==> config.mk <==
export PLATFORM = asap7
export DESIGN_NAME = sprite_motion_ctrl
export DESIGN_NICKNAME = d
export VERILOG_FILES = /design/src/rtl/sprite_ctrl_pkg.sv /design/src/rtl/key_debounce.sv /design/src/rtl/sprite_motion_ctrl.sv
export SDC_FILE = /design/constraint.sdc
export NUM_CORES = 1
export LEC_CHECK = 0
export BUFFER_PORTS_ARGS = -buffer_cell BUFx4_ASAP7_75t_R
export CAP_MARGIN = 25
export CELL_PAD_IN_SITES_DETAIL_PLACEMENT = 1
export CELL_PAD_IN_SITES_GLOBAL_PLACEMENT = 2
export CORE_MARGIN = 1
export CORE_UTILIZATION = 40
export CORNER = TC
export DETAILED_ROUTE_END_ITERATION = 7
export PLACE_DENSITY = 0.75
export SLEW_MARGIN = 30
export SYNTH_ARGS = -nofsm -noshare
export SYNTH_HDL_FRONTEND = slang
export SYNTH_HIERARCHICAL = 1
export SYNTH_MINIMUM_KEEP_SIZE = 0
export SYNTH_SLANG_ARGS = --single-unit
==> constraint.sdc <==
# times in ps, capacitances in fF
create_clock -name clk -period 806 [get_ports clk]
set_clock_uncertainty 20 [all_clocks]
set_input_delay 161.2 -clock clk [delete_from_list [all_inputs] [get_ports clk]]
set_output_delay 161.2 -clock clk [all_outputs]
set_load 2 [all_outputs]
==> src/rtl/sprite_ctrl_pkg.sv <==
// sprite_ctrl_pkg: shared FSM state encoding and key bit positions for the sprite motion controller.
// Revision: 1.0
`default_nettype none

package sprite_ctrl_pkg;

   typedef enum logic [1:0] {
      WAIT   = 2'd0,
      CALC   = 2'd1,
      CLAMP  = 2'd2,
      COMMIT = 2'd3
   } state_t;

   localparam int KEY_LEFT  = 0;
   localparam int KEY_RIGHT = 1;
   localparam int KEY_UP    = 2;
   localparam int KEY_DOWN  = 3;

endpackage

`default_nettype wire

==> src/rtl/key_debounce.sv <==
// key_debounce: 2-flop synchronizer followed by a stable-count debouncer for one raw key.
// Revision: 1.0
`default_nettype none

module key_debounce #(
   parameter int DEBOUNCE_CYCLES = 16
) (
   input  logic clk,
   input  logic reset,
   input  logic raw,
   output logic stable
);

   localparam int CNT_W = $clog2(DEBOUNCE_CYCLES + 1);
   localparam logic [CNT_W-1:0] CNT_LAST = CNT_W'(DEBOUNCE_CYCLES - 1);

   logic             sync_1;
   logic             sync_2;
   logic [CNT_W-1:0] count;

   always_ff @(posedge clk or posedge reset) begin
      if (reset) begin
         sync_1 <= 1'b0;
         sync_2 <= 1'b0;
         count  <= '0;
         stable <= 1'b0;
      end else begin
         sync_1 <= raw;
         sync_2 <= sync_1;
         if (sync_2 == stable) begin
            count <= '0;
         end else if (count == CNT_LAST) begin
            // DEBOUNCE_CYCLES consecutive disagreeing samples accept the change
            stable <= ~stable;
            count  <= '0;
         end else begin
            count <= count + 1'b1;
         end
      end
   end

endmodule

`default_nettype wire

==> src/rtl/sprite_motion_ctrl.sv <==
// sprite_motion_ctrl: debounced key input steps a clamped sprite position once per vsync rising edge.
// Revision: 1.0
`default_nettype none

module sprite_motion_ctrl
   import sprite_ctrl_pkg::*;
#(
   parameter int H_ACTIVE        = 256,
   parameter int V_ACTIVE        = 240,
   parameter int SPRITE_W        = 16,
   parameter int SPRITE_H        = 16,
   parameter int STEP            = 1,
   parameter int X_INIT          = 120,
   parameter int Y_INIT          = 112,
   parameter int DEBOUNCE_CYCLES = 16,
   parameter int POS_W           = 9
) (
   input  logic             clk,
   input  logic             reset,
   input  logic [3:0]       keys,
   input  logic             vsync,
   input  logic             enable,
   output logic [POS_W-1:0] sprite_x,
   output logic [POS_W-1:0] sprite_y,
   output logic             updated,
   output logic [3:0]       keys_db
);

   localparam logic signed [POS_W:0] STEP_S = (POS_W+1)'(STEP);
   localparam logic signed [POS_W:0] MAX_X_S = (POS_W+1)'(H_ACTIVE - SPRITE_W);
   localparam logic signed [POS_W:0] MAX_Y_S = (POS_W+1)'(V_ACTIVE - SPRITE_H);
   localparam logic [POS_W-1:0] MAX_X = POS_W'(H_ACTIVE - SPRITE_W);
   localparam logic [POS_W-1:0] MAX_Y = POS_W'(V_ACTIVE - SPRITE_H);
   localparam logic [POS_W-1:0] X_RST = POS_W'(X_INIT);
   localparam logic [POS_W-1:0] Y_RST = POS_W'(Y_INIT);

   logic [3:0] db;

   generate
      for (genvar i = 0; i < 4; i++) begin : g_key
         key_debounce #(
            .DEBOUNCE_CYCLES(DEBOUNCE_CYCLES)
         ) u_key_debounce (
            .clk   (clk),
            .reset (reset),
            .raw   (keys[i]),
            .stable(db[i])
         );
      end
   endgenerate

   assign keys_db = db;

   logic   vsync_d;
   logic   frame_edge;
   state_t state;
   state_t state_next;

   assign frame_edge = vsync & ~vsync_d;

   always_ff @(posedge clk or posedge reset) begin
      if (reset) begin
         vsync_d <= 1'b0;
         state   <= WAIT;
      end else begin
         vsync_d <= vsync;
         state   <= state_next;
      end
   end

   // Edges arriving while an update is in flight are dropped, not queued
   always_comb begin
      state_next = state;
      case (state)
         WAIT:    if (frame_edge && enable) state_next = CALC;
         CALC:    state_next = CLAMP;
         CLAMP:   state_next = COMMIT;
         COMMIT:  state_next = WAIT;
         default: state_next = WAIT;
      endcase
   end

   logic signed [POS_W:0] dx;
   logic signed [POS_W:0] dy;
   logic signed [POS_W:0] sum_x;
   logic signed [POS_W:0] sum_y;
   logic signed [POS_W:0] nx;
   logic signed [POS_W:0] ny;
   logic [POS_W-1:0]      clamp_x;
   logic [POS_W-1:0]      clamp_y;
   logic [POS_W-1:0]      cx;
   logic [POS_W-1:0]      cy;

   // Opposing keys held together cancel on that axis
   always_comb begin
      dx = '0;
      dy = '0;
      if (db[KEY_LEFT] && !db[KEY_RIGHT]) dx = -STEP_S;
      else if (db[KEY_RIGHT] && !db[KEY_LEFT]) dx = STEP_S;
      if (db[KEY_UP] && !db[KEY_DOWN]) dy = -STEP_S;
      else if (db[KEY_DOWN] && !db[KEY_UP]) dy = STEP_S;
      sum_x = signed'({1'b0, sprite_x}) + dx;
      sum_y = signed'({1'b0, sprite_y}) + dy;
   end

   always_comb begin
      clamp_x = nx[POS_W-1:0];
      clamp_y = ny[POS_W-1:0];
      if (nx[POS_W]) clamp_x = '0;
      else if (nx > MAX_X_S) clamp_x = MAX_X;
      if (ny[POS_W]) clamp_y = '0;
      else if (ny > MAX_Y_S) clamp_y = MAX_Y;
   end

   always_ff @(posedge clk or posedge reset) begin
      if (reset) begin
         nx       <= '0;
         ny       <= '0;
         cx       <= '0;
         cy       <= '0;
         sprite_x <= X_RST;
         sprite_y <= Y_RST;
         updated  <= 1'b0;
      end else begin
         updated <= 1'b0;
         case (state)
            CALC: begin
               nx <= sum_x;
               ny <= sum_y;
            end
            CLAMP: begin
               cx <= clamp_x;
               cy <= clamp_y;
            end
            COMMIT: begin
               sprite_x <= cx;
               sprite_y <= cy;
               updated  <= 1'b1;
            end
            default: ;
         endcase
      end
   end

endmodule

`default_nettype wire

======== Word-level counts from Yosys, hierarchy flattened ========
Cells that the tools add are included.
storage, ports and cells
  logic and storage cells ................. 88
  flip-flop bits (word level) ............. 92
cells by class
  $lt $le $gt $ge ......................... 2
  equal/unequal tests ..................... 12
  bitwise gates (word level) .............. 10
  mux-type cells .......................... 19
  add/subtract/negate cells ............... 6
  reduce and logical (&&, ||, !) cells .... 14
operator list
  kind                 count
  $mux 5               8
  $mux 9               4
  $add 10x10->10       2
  $add 5x1->5 const B  4
  $eq 5x4->1 const B   4
  $gt 10x9->1 const B  2
  $mux 10              2
  $not 1->1            9
  $pmux 2 s4           1
  $reduce_and 2->1     4
  $logic_and 1x1->1    5
  $eq 1x1->1           4
  $eq 2x2->1 const B   2
  $logic_not 1->1      4
  $mux 1               3
  $eq 2x1->1 const B   1
  $logic_not 2->1      1
  $mux 2               1
  $ne 2x2->1 const B   1
  $and 1x1->1          1

======== Depth between registers and ports, before layout ========
Gate-level depths: netlist (run 1).
  depth in word-level cells ............... 5
  mapped depth ............................ 7
  mapped depth without buffers ............ 6

======== By module ========
The synthesis (run 1) kept the hierarchy.
modules (own cells, without submodules)
  module              instances  area an instance (sq um)  cells each  seq. area each (sq um)
  sprite_motion_ctrl  1          48.099                    321         21.228
  key_debounce        4          4.709                     27          3.033

======== Worst setup path before layout (run 1) ========
OpenSTA, ideal clock, no wires.
  path type ............................... reg2reg
  start point ............................. register g_key[1].u_key_debounce.stable
  end point ............................... register nx[7]
  data required time ...................... 757.6 ps
  buffers on the path ..................... 1
  slack ................................... 503.1 ps
  stages on the path, launching flop included .. 8
  arrival ................................. 254.5 ps
  library setup time ...................... 28.4 ps
  clock period less this slack ............ 302.9 ps
  cells stage by stage .................... DFFASRHQNx1 INVx1 BUFx6f INVx6 OR4x1 AO222x2 AND4x1 AOI211x1
on the way
  cells in the longest elaborated chain, start to end .. 4
RTL lines
  what                                                  line                                                RTL
  start, declared                                       key_debounce.sv:11                                  output logic stable
  start signal, assigned                                key_debounce.sv:34                                  stable <= ~stable;
  $logic_and 1x1->1 or $logic_not 1->1 (tied branches)  sprite_motion_ctrl.sv:99, sprite_motion_ctrl.sv:98
  $mux 1 or $logic_and 1x1->1 (tied branches)           sprite_motion_ctrl.sv:99, sprite_motion_ctrl.sv:98
  $mux 10 (*)                                           sprite_motion_ctrl.sv:98                            if (db[KEY_LEFT] && !db[KEY_RIGHT]) dx = -STEP_S;
  $add 10x10->10 (*)                                    sprite_motion_ctrl.sv:102                           sum_x = signed'({1'b0, sprite_x}) + dx;
  end signal, assigned                                  sprite_motion_ctrl.sv:128                           nx <= sum_x;
  end, declared                                         sprite_motion_ctrl.sv:87                            logic signed [POS_W:0] nx;
Every way passes the cells marked *; elsewhere a longest branch is shown, timed or not.
A chain may end at the register's enable or synchronous reset.

======== Worst setup path in the final report (run 1) ========
  start point ............................. register g_key[1].u_key_debounce.stable
  end point ............................... output keys_db[1]
RTL lines
  what           line                      RTL
  end, declared  sprite_motion_ctrl.sv:26  output logic [3:0] keys_db
No word-level cell between the ends.

==> results of run 1 <==
-- worst max path at each step --
stage	from	end	slack, ps	depth (start not counted)
finish	g_key[1].u_key_debounce/stable	keys_db[1]	388	2
detailed placement	reset	sprite_y[4]	439	3
global placement	reset	sprite_y[4]	441	3
CTS	g_key[1].u_key_debounce/stable	keys_db[1]	383	2
global route	g_key[1].u_key_debounce/stable	keys_db[1]	374	2
floorplan	reset	sprite_x[3]	400	1
-- stage by stage --
step | power, W | utilization (%) | setup WS (ps)
6_report | 0.000512 | 46.9 | 388
5_1_grt | 0.000533 | 46.9 | 374
4_1_cts | 0.000516 | 46.9 | 383
3_5_place_dp | 0.000432 | 45.7 | 439
3_3_place_gp | 0.000430 | 45.7 | 441
2_1_floorplan | 0.000389 | - | 400
-- critical path: cells and delay by family, from the launching register on --
family                 cells  cell delay [ps]
DFF                        1               71
buffers and inverters      2              100
-- cells by family (layout without fill, tap and decap cells) --
kind of cell	Yosys count	after routing	share of synthesized area [%]
DFF	88	88	49.8
other	6	90	0.392
buffers and inverters	61	90	5.64
and+or+nand+nor	150	150	21.0
xor gates and xnor gates	25	25	6.03
AOI/OAI and AO/OA	99	99	17.1
-- routing by layer --
metal  up-vias  share of wire, %
M2        2416                43
M7           -                 0
M5           0               2.6
M6           0                 0
M1        1581                 -
M4          35               4.7
M3         140                50
-- final cells by class --
| type | count | area (um^2) | share of cell area (%) |
|---|---|---|---|
| inverters | 43 | 2.17 | 2.83 |
| multi-input cells | 274 | 29.5 | 38.5 |
| flip-flops and latches | 88 | 33.4 | 43.4 |
| clock buffers | 12 | 1.53 | 1.99 |
| tie cells | 90 | 3.94 | 5.13 |
| repair buffers | 31 | 3.12 | 4.06 |
| well taps | 94 | 2.74 | 3.57 |
| clock inverters | 4 | 0.394 | 0.513 |
-- flip-flops by register name, indices dropped and copies added, names as in the netlist --
name and count:
g_key.u_key_debounce/count 20, cy 8, sprite_x 8, state 2, nx 10, sprite_y 8
cx 8, updated 1, g_key.u_key_debounce/stable 4, g_key.u_key_debounce/sync_1 4, g_key.u_key_debounce/sync_2 4, ny 10
vsync_d 1
-- power by group through the flow --
stage | registers (W) | clock network, W | logic, W
after floorplan | 0.000209 | 0 | 0.000180
after global placement | 0.000224 | 0 | 0.000206
after detailed placement | 0.000224 | 0 | 0.000208
after CTS | 0.000221 | 0.0000872 | 0.000208
after global routing | 0.000225 | 0.0000905 | 0.000218
final | 0.000220 | 0.0000858 | 0.000206
-- Yosys cell counts (2+ instances only) --
cell         number
AND5x1            3
AO21x1           22
AOI221x1          2
OA211x2           3
OA21x2           33
INVx2             9
OR5x1             5
XNOR2x2          15
OAI22x1           9
NAND2x1          44
XOR2x2            8
AND2x2           19
NAND3x1           3
OR2x2             3
AOI211x1          6
BUFx2             9
INVx1            31
AND4x1            6
DFFASRHQNx1      88
BUFx3             6
OAI21x1           8
OR3x1            18
AND3x1           19
TIEHIx1           5
AOI21x1          12
OR4x1            11
OR4x2             3
XNOR2x1           2
BUFx6f            3
NOR2x1           13
==> impl_results.md, run 1 <==
* Status: completed
* NetSw at 0.000202 W
* WL M3 at 625 um
* Drt pass-1 iters at 4
* CTS tree: built
* Layout Cells excl Fill at 636
* Wire length on M2 at 531 um
* M4 wire len at 59 um
* Clock transition at path regs at 27 ps
* Most frequent cells in the layout: DFFASRHQNx1 (88), TIEHIx1 (88), NAND2x1 (44)
* Starting Density at 40.9%
* Largest net degree at the start of global routing at 40
* Fin Hold WS at 25.9 ps
* Dpl cell area at 74.9 um^2
* Worst setup path class: register to output pin
* Leakage at 51.7 nW
* Nets@finish at 545
* Hold violation count in the final report at 0
* Cell depth of the worst flop-to-flop path at 6
* YS warnings at 36
* Internal power at 0.000310 W
* Number of buffers added on ports at 28
* Synth top area cells: DFFASRHQNx1 (50%), NAND2x1 (5.8%), OA21x2 (5.0%)
* GRT Overall Usage at 7.12%
* FMAX at 2390 MHz
* Diode count at 0
* Synthesized area per cell at 0.156 um^2
* Final setup viols at 0
* Share of layout cells above drive strength 1 at 27.3%
* Max incr delay on CP at 71 ps
* Gate Count Post-Synth at 429
* M4 Track Usage GR at 1.61%
* M2 Use GR at 17.3%
* CORE AREA at 164 um^2
* Critical path's slowest cell: DFFASRHQNx1
* Resize count post-CTS at 0
* Root Driver: BUFx4
* Gr ovfl total at 0
* Worst Setup Start Kind: register
* Iteration-0 DRC Markers at 108
* Top Usage Layer GRT: M2
* Synth area leader: DFFASRHQNx1
* Vias per cell at 6.56
* Yosys cell types at 41
* Via count at 4172
* Number of I/O pins at 31
* Slew headroom at 42.0%
* Synth Flop Type: DFFASRHQNx1
* Synth top area share at 49.8%
* Clk buf depth at 2
* Yosys reg bits at 88
* Sequential share of the synthesized area at 49.8%
* CTS Buf Count at 9
* Global-route wire length before repair at 2060 um
* Die Ht at 14.9 um
* Critical path arrival at 237 ps
* Number of global-route vias before repair at 4112
* Max-Cap Viols at 0
* Final Cell Area at 76.8 um^2
* Clk Latency, worst-skew pair at 66 ps
* Switch share at 39.5%
* Filler instances at 1041
* Pwr/cell area at 6670 nW/um^2
* Fin crit period at 418 ps
* Post-synthesis async set-or-reset flop share at 100%
* M3 capacity usage during global routing at 13.7%
* Crit path cell chain: INVx1, BUFx4
* DR WL/cell at 1.96 um
* Placer Congestion at 0.534
* Postcts setup bufs at 0
* Total Wirelength at 1250 um
* Worst-margin pin slew at 185 ps
* Number of hold buffers added after CTS at 0
* Sequential share of power at 43.0%
* Hold Crit Class: register to register
* Max Transition Viols Final at 0
* Die X at 14.9 um
* Hold Path Depth at 1
* Worst reg2reg endpoint: ny[7]
* # clock sinks at 88
* Clock share of power at 16.8%
* Max H-tree Level at 3
* Area Growth Syn to Fin at 14.7%
* CP required at 625 ps
* R2R Path Start: g_key[2].u_key_debounce/stable
* DRC Markers at 0
* Comb power frac at 40.2%
* CP endpoint kind: output pin
* Dpl hpwl at 921 um
* FF-to-FF setup slack at 455 ps
* Number of cell rows at 47
* Worst vdd ir at 0.00130 V
* Setup TNS at 0 ps
* Placed cell count at 620
* Unrepaired setup endpoints after global routing: false
* Netlist Area Pre-Place at 66.9 um^2
* Worst Path Max Fanout at 10
* Crit share post-route at 51.9%
* Die footprint at 223 um^2
* Final ANT Viol Nets at 0
* Worst hold path startpoint: g_key[3].u_key_debounce/sync_1
* Hold EP: g_key[3].u_key_debounce/sync_2
No activity file was read; power rests on OpenSTA's default activity.
==> run 2, diff against run 1 <==
- ABC_AREA: default -> 1
- CORE_UTILIZATION: 40 -> 38
- PLACE_DENSITY: 0.75 -> 0.76
- clock period: 806 -> 360 ps (I/O delays scaled with it)
==> run 2 against run 1 <==
First-iteration DRC count increased by 6.5%. Total power up 8.6%. Utilization is 1.4 points lower. Die area increased by 8.3%. Critical endpoint is now nx[7].
==> impl_results.md, run 2 <==
* Post-synthesis async set-or-reset flop share at 100%
* DRC Markers at 0
* Largest net degree at the start of global routing at 26
* Top Registers: g_key.u_key_debounce/count x20, nx x10, ny x10
* FF-to-FF setup slack at 21 ps
* Final setup viols at 0
* Placer Congestion at 0.510
* CTS tree: built
* Clk Latency, worst-skew pair at 63 ps
* CP endpoint kind: register
* Final worst slack at 21.0 ps
* Filler instances at 1128
* Root Driver: BUFx4
* Yosys reg bits at 88
* Gate Count Post-Synth at 478
* Max-Cap Viols at 0
* Crit share post-route at 94.2%
* Pwr/cell area at 6850 nW/um^2
* Area Growth Syn to Fin at 16.5%
* # clock sinks at 88
* Synthesized area per cell at 0.146 um^2
* Clock transition at path regs at 24 ps
* Worst Setup Start Kind: register
* FMAX at 2950 MHz
* Synth top area share at 47.9%
* Clk buf depth at 2
* Number of global-route vias before repair at 4171
* Status: completed
* Top post-synthesis cells by count: DFFASRHQNx1 (88), INVx1 (82), NAND2x1 (44)
* CTS Buf Count at 9
* Netlist Area Pre-Place at 69.7 um^2
* Die Ht at 15.5 um
* Share of layout cells above drive strength 1 at 20.9%
* Worst Path Max Fanout at 11
* Global-route wire length before repair at 2030 um
* Number of cell rows at 49
* Max Transition Viols Final at 0
* Max FFs per register at 20
* Number of I/O pins at 31
* Postcts setup bufs at 0
* Dpl cell area at 78.8 um^2
* Most frequent cells in the layout: DFFASRHQNx1 (88), TIEHIx1 (88), INVx1 (80)
* Cell with the most instances after synthesis: DFFASRHQNx1
* CORE AREA at 179 um^2
* Max H-tree Level at 3
* Worst vdd ir at 0.00188 V
* Setup TNS at 0 ps
* Critical path arrival at 365 ps
* Starting Density at 39.0%
* Hold violation count in the final report at 0
* Iteration-0 DRC Markers at 115
* Synth Flop Type: DFFASRHQNx1
* Drt pass-1 iters at 3
* Die X at 15.5 um
* Sequential share of the synthesized area at 47.9%
* Nets@finish at 611
* Worst setup path class: register to register
* Diode count at 0
* YS warnings at 36
* Die footprint at 242 um^2
* Fin crit period at 339 ps
* Hold Crit Class: input port to asynchronous set/reset pin
* Via count at 4313
* Gr ovfl total at 0
* Total Wirelength at 1190 um
* Slew headroom at 64.7%
* Top reg by flops: g_key.u_key_debounce/count
* Dpl hpwl at 932 um
* Pre-CTS setup slack at 16.5 ps
* Worst-margin pin slew at 113 ps
* Synth top area cells: DFFASRHQNx1 (48%), NAND2x1 (5.5%), INVx1 (5.1%)
* Yosys cell types at 34
* DR WL/cell at 1.68 um
* Unrepaired setup endpoints after global routing: false
* Vias per cell at 6.11
* Leakage at 59.9 nW
* GRT Overall Usage at 6.37%
* Final Cell Area at 81.2 um^2
* CP required at 386 ps
* Final ANT Viol Nets at 0
* Synth area leader: DFFASRHQNx1
* Number of buffers added on ports at 28
-- run 2: cell type report --
class / instances / area (um^2) / share of cell area [%]
Clock buffer: 15 / 1.90 / 2.33
Clock inverter: 1 / 0.0729 / 0.0898
Inverter: 90 / 4.14 / 5.10
Multi-Input combinational cell: 280 / 30.6 / 37.7
Sequential cell: 88 / 33.4 / 41.1
Tap cell: 98 / 2.86 / 3.52
Tie cell: 90 / 3.94 / 4.85
Timing Repair Buffer: 44 / 4.30 / 5.30
-- run 2: routing by layer --
metal	wire length, um	part of all wire, %	global-route usage [%]	vias up
M4	52	4.4	1.70	32
M5	29	2.4	1.91	0
M3	611	51	12.9	135
M7	0	0	0	-
M2	495	42	14.6	2497
M1	-	-	-	1649
M6	0	0	0	0
-- run 2: final timing paths --
path / start / to / cells after the start
min reg2reg: g_key[0].u_key_debounce/sync_1 / g_key[0].u_key_debounce/sync_2 / 1
min in group clk: keys[2] / g_key[2].u_key_debounce/sync_1 / 2
max reg2reg: g_key[1].u_key_debounce/stable / nx[7] / 11
min: reset / nx[1] / 2
max: g_key[1].u_key_debounce/stable / nx[7] / 11
max in group asynchronous: reset / sprite_y[5] / 3
-- run 2: kinds of logic after synthesis --
logic type	share of synthesized area, %
flip-flops	47.9
XOR/XNOR	7.09
AND/OR/NAND/NOR	21.1
AO/OA/AOI/OAI	15.8
other	0.377
buffers and inverters	7.80
-- run 2: timing repair --
| action | 4_1_cts | 5_1_grt |
|---|---|---|
| endpoints found under the setup margin | 0 | 1 |
| gates resized for setup | 0 | 1 |
| hold endpoints to repair | 5 | 0 |
| hold buffers | 5 | 0 |
-- run 2: power breakdown --
part	switching, W	internal [W]	total [W]
Combinational	0.000104	0.0000462	0.000150
Clock	0.0000943	0.0000974	0.000192
Sequential	0.0000150	0.000199	0.000214
Total	0.000213	0.000343	0.000556
-- run 2: worst max-delay path: stages, from the launching register on --
cell,delay (ps)
DFFASRHQNx1,66
INVx1,35
INVx4,17
NAND2x2,32
XOR2x2,39
NOR2x1,21
AOI21x1,20
INVx1,16
OAI21x1,13
AOI21x1,15
OAI21x1,11
NAND2x1,15
-- run 2: stage by stage --
step	power [W]	utilization (%)	hold WS, ps	instances
final	0.000556	45.5	5.60	706
after global routing	0.000580	45.5	1.84	706
after CTS	0.000560	45.4	3.81	706
after detailed placement	0.000370	44.1	27.5	685
after global placement	0.000369	44.1	27.1	685
after floorplan	0.000341	-	26.6	562
==> run 3, diff against run 2 <==
- PLACE_DENSITY: 0.76 -> 0.75
- SYNTH_HIERARCHICAL: 1 -> default
- SYNTH_MINIMUM_KEEP_SIZE: 0 -> default
==> run 3 against run 2 <==
Cell area down 5.1%. Total power up 9.9%. Maximum frequency about the same. Critical path depth down 3. Critical endpoint is now nx[8]. Clock power down 12%. Register-to-register slack about the same. Cell count down 5.8%. Count of clock-buffer cells in the layout down 5. Sequential power up 18%.
==> impl_results.md, run 3 <==
* DR WL/cell at 1.75 um
* Global-route wire length before repair at 1970 um
* Final worst slack at 20.7 ps
* Post-synthesis async set-or-reset flop share at 100%
* Gr ovfl total at 0
* Critical path's slowest cell: DFFASRHQNx1
* YS warnings at 1
* Fin crit period at 339 ps
* Pre-CTS setup slack at 12.1 ps
* Synthesized area per cell at 0.149 um^2
* Crit share post-route at 94.2%
* Max Transition Viols Final at 0
* Die footprint at 229 um^2
* Top reg by flops: g_key.u_key_debounce.count
* Number of cell rows at 48
* Worst vdd ir at 0.00236 V
* Max H-tree Level at 3
* Dpl cell area at 74.7 um^2
* Synth area leader: DFFASRHQNx1
* # clock sinks at 88
* Synth Flop Type: DFFASRHQNx1
* Area Growth Syn to Fin at 17.4%
* Clk Latency, worst-skew pair at 66 ps
* Worst-margin pin slew at 161 ps
* Critical path arrival at 365 ps
* Yosys cell types at 37
* CTS tree: built
* Synth top area share at 50.8%
* Iteration-0 DRC Markers at 114
* Drt pass-1 iters at 3
* Root Driver: BUFx4
* Starting Density at 38.7%
* Top Registers: g_key.u_key_debounce.count x20, nx x10, ny x10
* Nets@finish at 574
* WL M3 at 597 um
* Worst Setup Start Kind: register
* Final Cell Area at 77.0 um^2
* Dpl hpwl at 857 um
* Die Ht at 15.1 um
* Pwr/cell area at 7930 nW/um^2
* Number of I/O pins at 31
* DRC Markers at 0
* Max FFs per register at 20
* CP required at 386 ps
* Worst Path Max Fanout at 4
* Seq. cell area at 33.4 um^2
* Placer Congestion at 0.522
* Unrepaired setup endpoints after global routing: false
* Top post-synthesis cells by count: DFFASRHQNx1 (88), INVx1 (74), NOR2x1 (42)
* Hold violation count in the final report at 0
* Clock transition at path regs at 29 ps
* Cell with the most instances after synthesis: DFFASRHQNx1
* Synth top area cells: DFFASRHQNx1 (51%), XOR2x2 (5.9%), NOR2x1 (5.6%)
* M4 wire len at 47 um
* Diode count at 0
* CTS Buf Count at 9
* Netlist Area Pre-Place at 65.6 um^2
* GRT Overall Usage at 6.67%
* Max-Cap Viols at 0
* Share of layout cells above drive strength 1 at 20.9%
* Hold Crit Class: input port to register
* Sequential share of the synthesized area at 50.8%
* Clk buf depth at 2
* Most frequent cells in the layout: DFFASRHQNx1 (88), TIEHIx1 (88), INVx1 (73)
* Vias per cell at 6.09
* Number of global-route vias before repair at 4034
* Resize count post-CTS at 0
* Die X at 15.1 um
* Leakage at 55.0 nW
* Final ANT Viol Nets at 0
* FMAX at 2950 MHz
* Slew headroom at 49.6%
* CP endpoint kind: register
* Setup TNS at 0 ps
* Worst setup path class: register to register
* Fin Hold WS at 6.15 ps
* Yosys reg bits at 88
* Final setup viols at 0
* Via count at 4052
* Max incr delay on CP at 84 ps
* Status: completed
* CORE AREA at 169 um^2
* Largest net degree at the start of global routing at 45
* Wire length on M2 at 487 um
* Filler instances at 1089
* Total Wirelength at 1160 um
* Number of buffers added on ports at 28
* Gate Count Post-Synth at 439
* Footprint of the multi-input gates at 27.3 um^2
* Crit path cell chain: XOR2x2, NAND2x1, FAx1, NAND2x1, AOI21x1, AOI21x1, XOR2x2, OAI21x1
[run 3: cell type report]
| type | count | area share, % |
|---|---|---|
| tie cells | 90 | 5.11 |
| clock inverters | 6 | 0.928 |
| well taps | 96 | 3.63 |
| clock buffers | 10 | 1.42 |
| flip-flops and latches | 88 | 43.3 |
| inverters | 78 | 4.66 |
| repair buffers | 42 | 5.51 |
| multi-input cells | 255 | 35.4 |
[run 3: cell families (layout without fill, tap and decap cells)]
| group | Yosys count | count (layout) | share of synthesized area, % |
|---|---|---|---|
| buffers and inverters | 94 | 136 | 7.44 |
| and+or+nand+nor | 120 | 120 | 16.5 |
| xor gates and xnor gates | 32 | 32 | 7.89 |
| DFF | 88 | 88 | 50.8 |
| AOI/OAI and AO/OA | 101 | 101 | 16.6 |
| adders and majority gates | 2 | 2 | 0.622 |
| other | 2 | 90 | 0.133 |
[run 3: metrics by stage]
| step | util, % | std cells | power [W] |
|---|---|---|---|
| 6_report | 45.5 | 665 | 0.000611 |
| 5_1_grt | 45.5 | 665 | 0.000640 |
| 4_1_cts | 45.4 | 664 | 0.000617 |
| 3_5_place_dp | 44.1 | 643 | 0.000449 |
| 3_3_place_gp | 44.1 | 643 | 0.000447 |
| 2_1_floorplan | - | 527 | 0.000414 |
[run 3: power breakdown]
group	switching [W]	internal, W	total, W
registers	0.0000302	0.000222	0.000252
clock network	0.000106	0.0000626	0.000169
logic	0.000121	0.0000693	0.000190
[run 3: repair_timing]
| action | in CTS | in global routing |
|---|---|---|
| setup buffers | 0 | 1 |
| endpoints found under the setup margin | 0 | 1 |
| hold buffers | 5 | 0 |
| hold endpoints to repair | 5 | 0 |
[run 3: worst paths after layout]
path	depth (start not counted)	slack, ps	startpoint	to
worst min-delay path	2	6	keys[1]	g_key[1].u_key_debounce.sync_1
worst max register to register	8	21	g_key[1].u_key_debounce.stable	nx[8]
worst max-delay path	8	21	g_key[1].u_key_debounce.stable	nx[8]
max in group asynchronous	3	208	reset	cy[5]
min in group asynchronous	2	18	reset	g_key[3].u_key_debounce.count[0]
worst min register to register	1	22	g_key[2].u_key_debounce.sync_1	g_key[2].u_key_debounce.sync_2
[run 3: metal layers]
metal | track usage (%) | vias to the layer above | part of all wire [%]
M6 | 0 | 0 | 0
M2 | 15.0 | 2384 | 42
M3 | 13.7 | 96 | 51
M1 | - | 1544 | -
M5 | 2.16 | 0 | 2.7
M7 | 0 | - | 0
M4 | 1.63 | 28 | 4.0
[run 3: critical path: cells and delay by family, from the launching register on]
kind | cells | cell delay (ps)
DFF | 1 | 84
xor gates and xnor gates | 2 | 72
and+or+nand+nor | 2 | 55
AOI/OAI and AO/OA | 3 | 53
adders and majority gates | 1 | 34
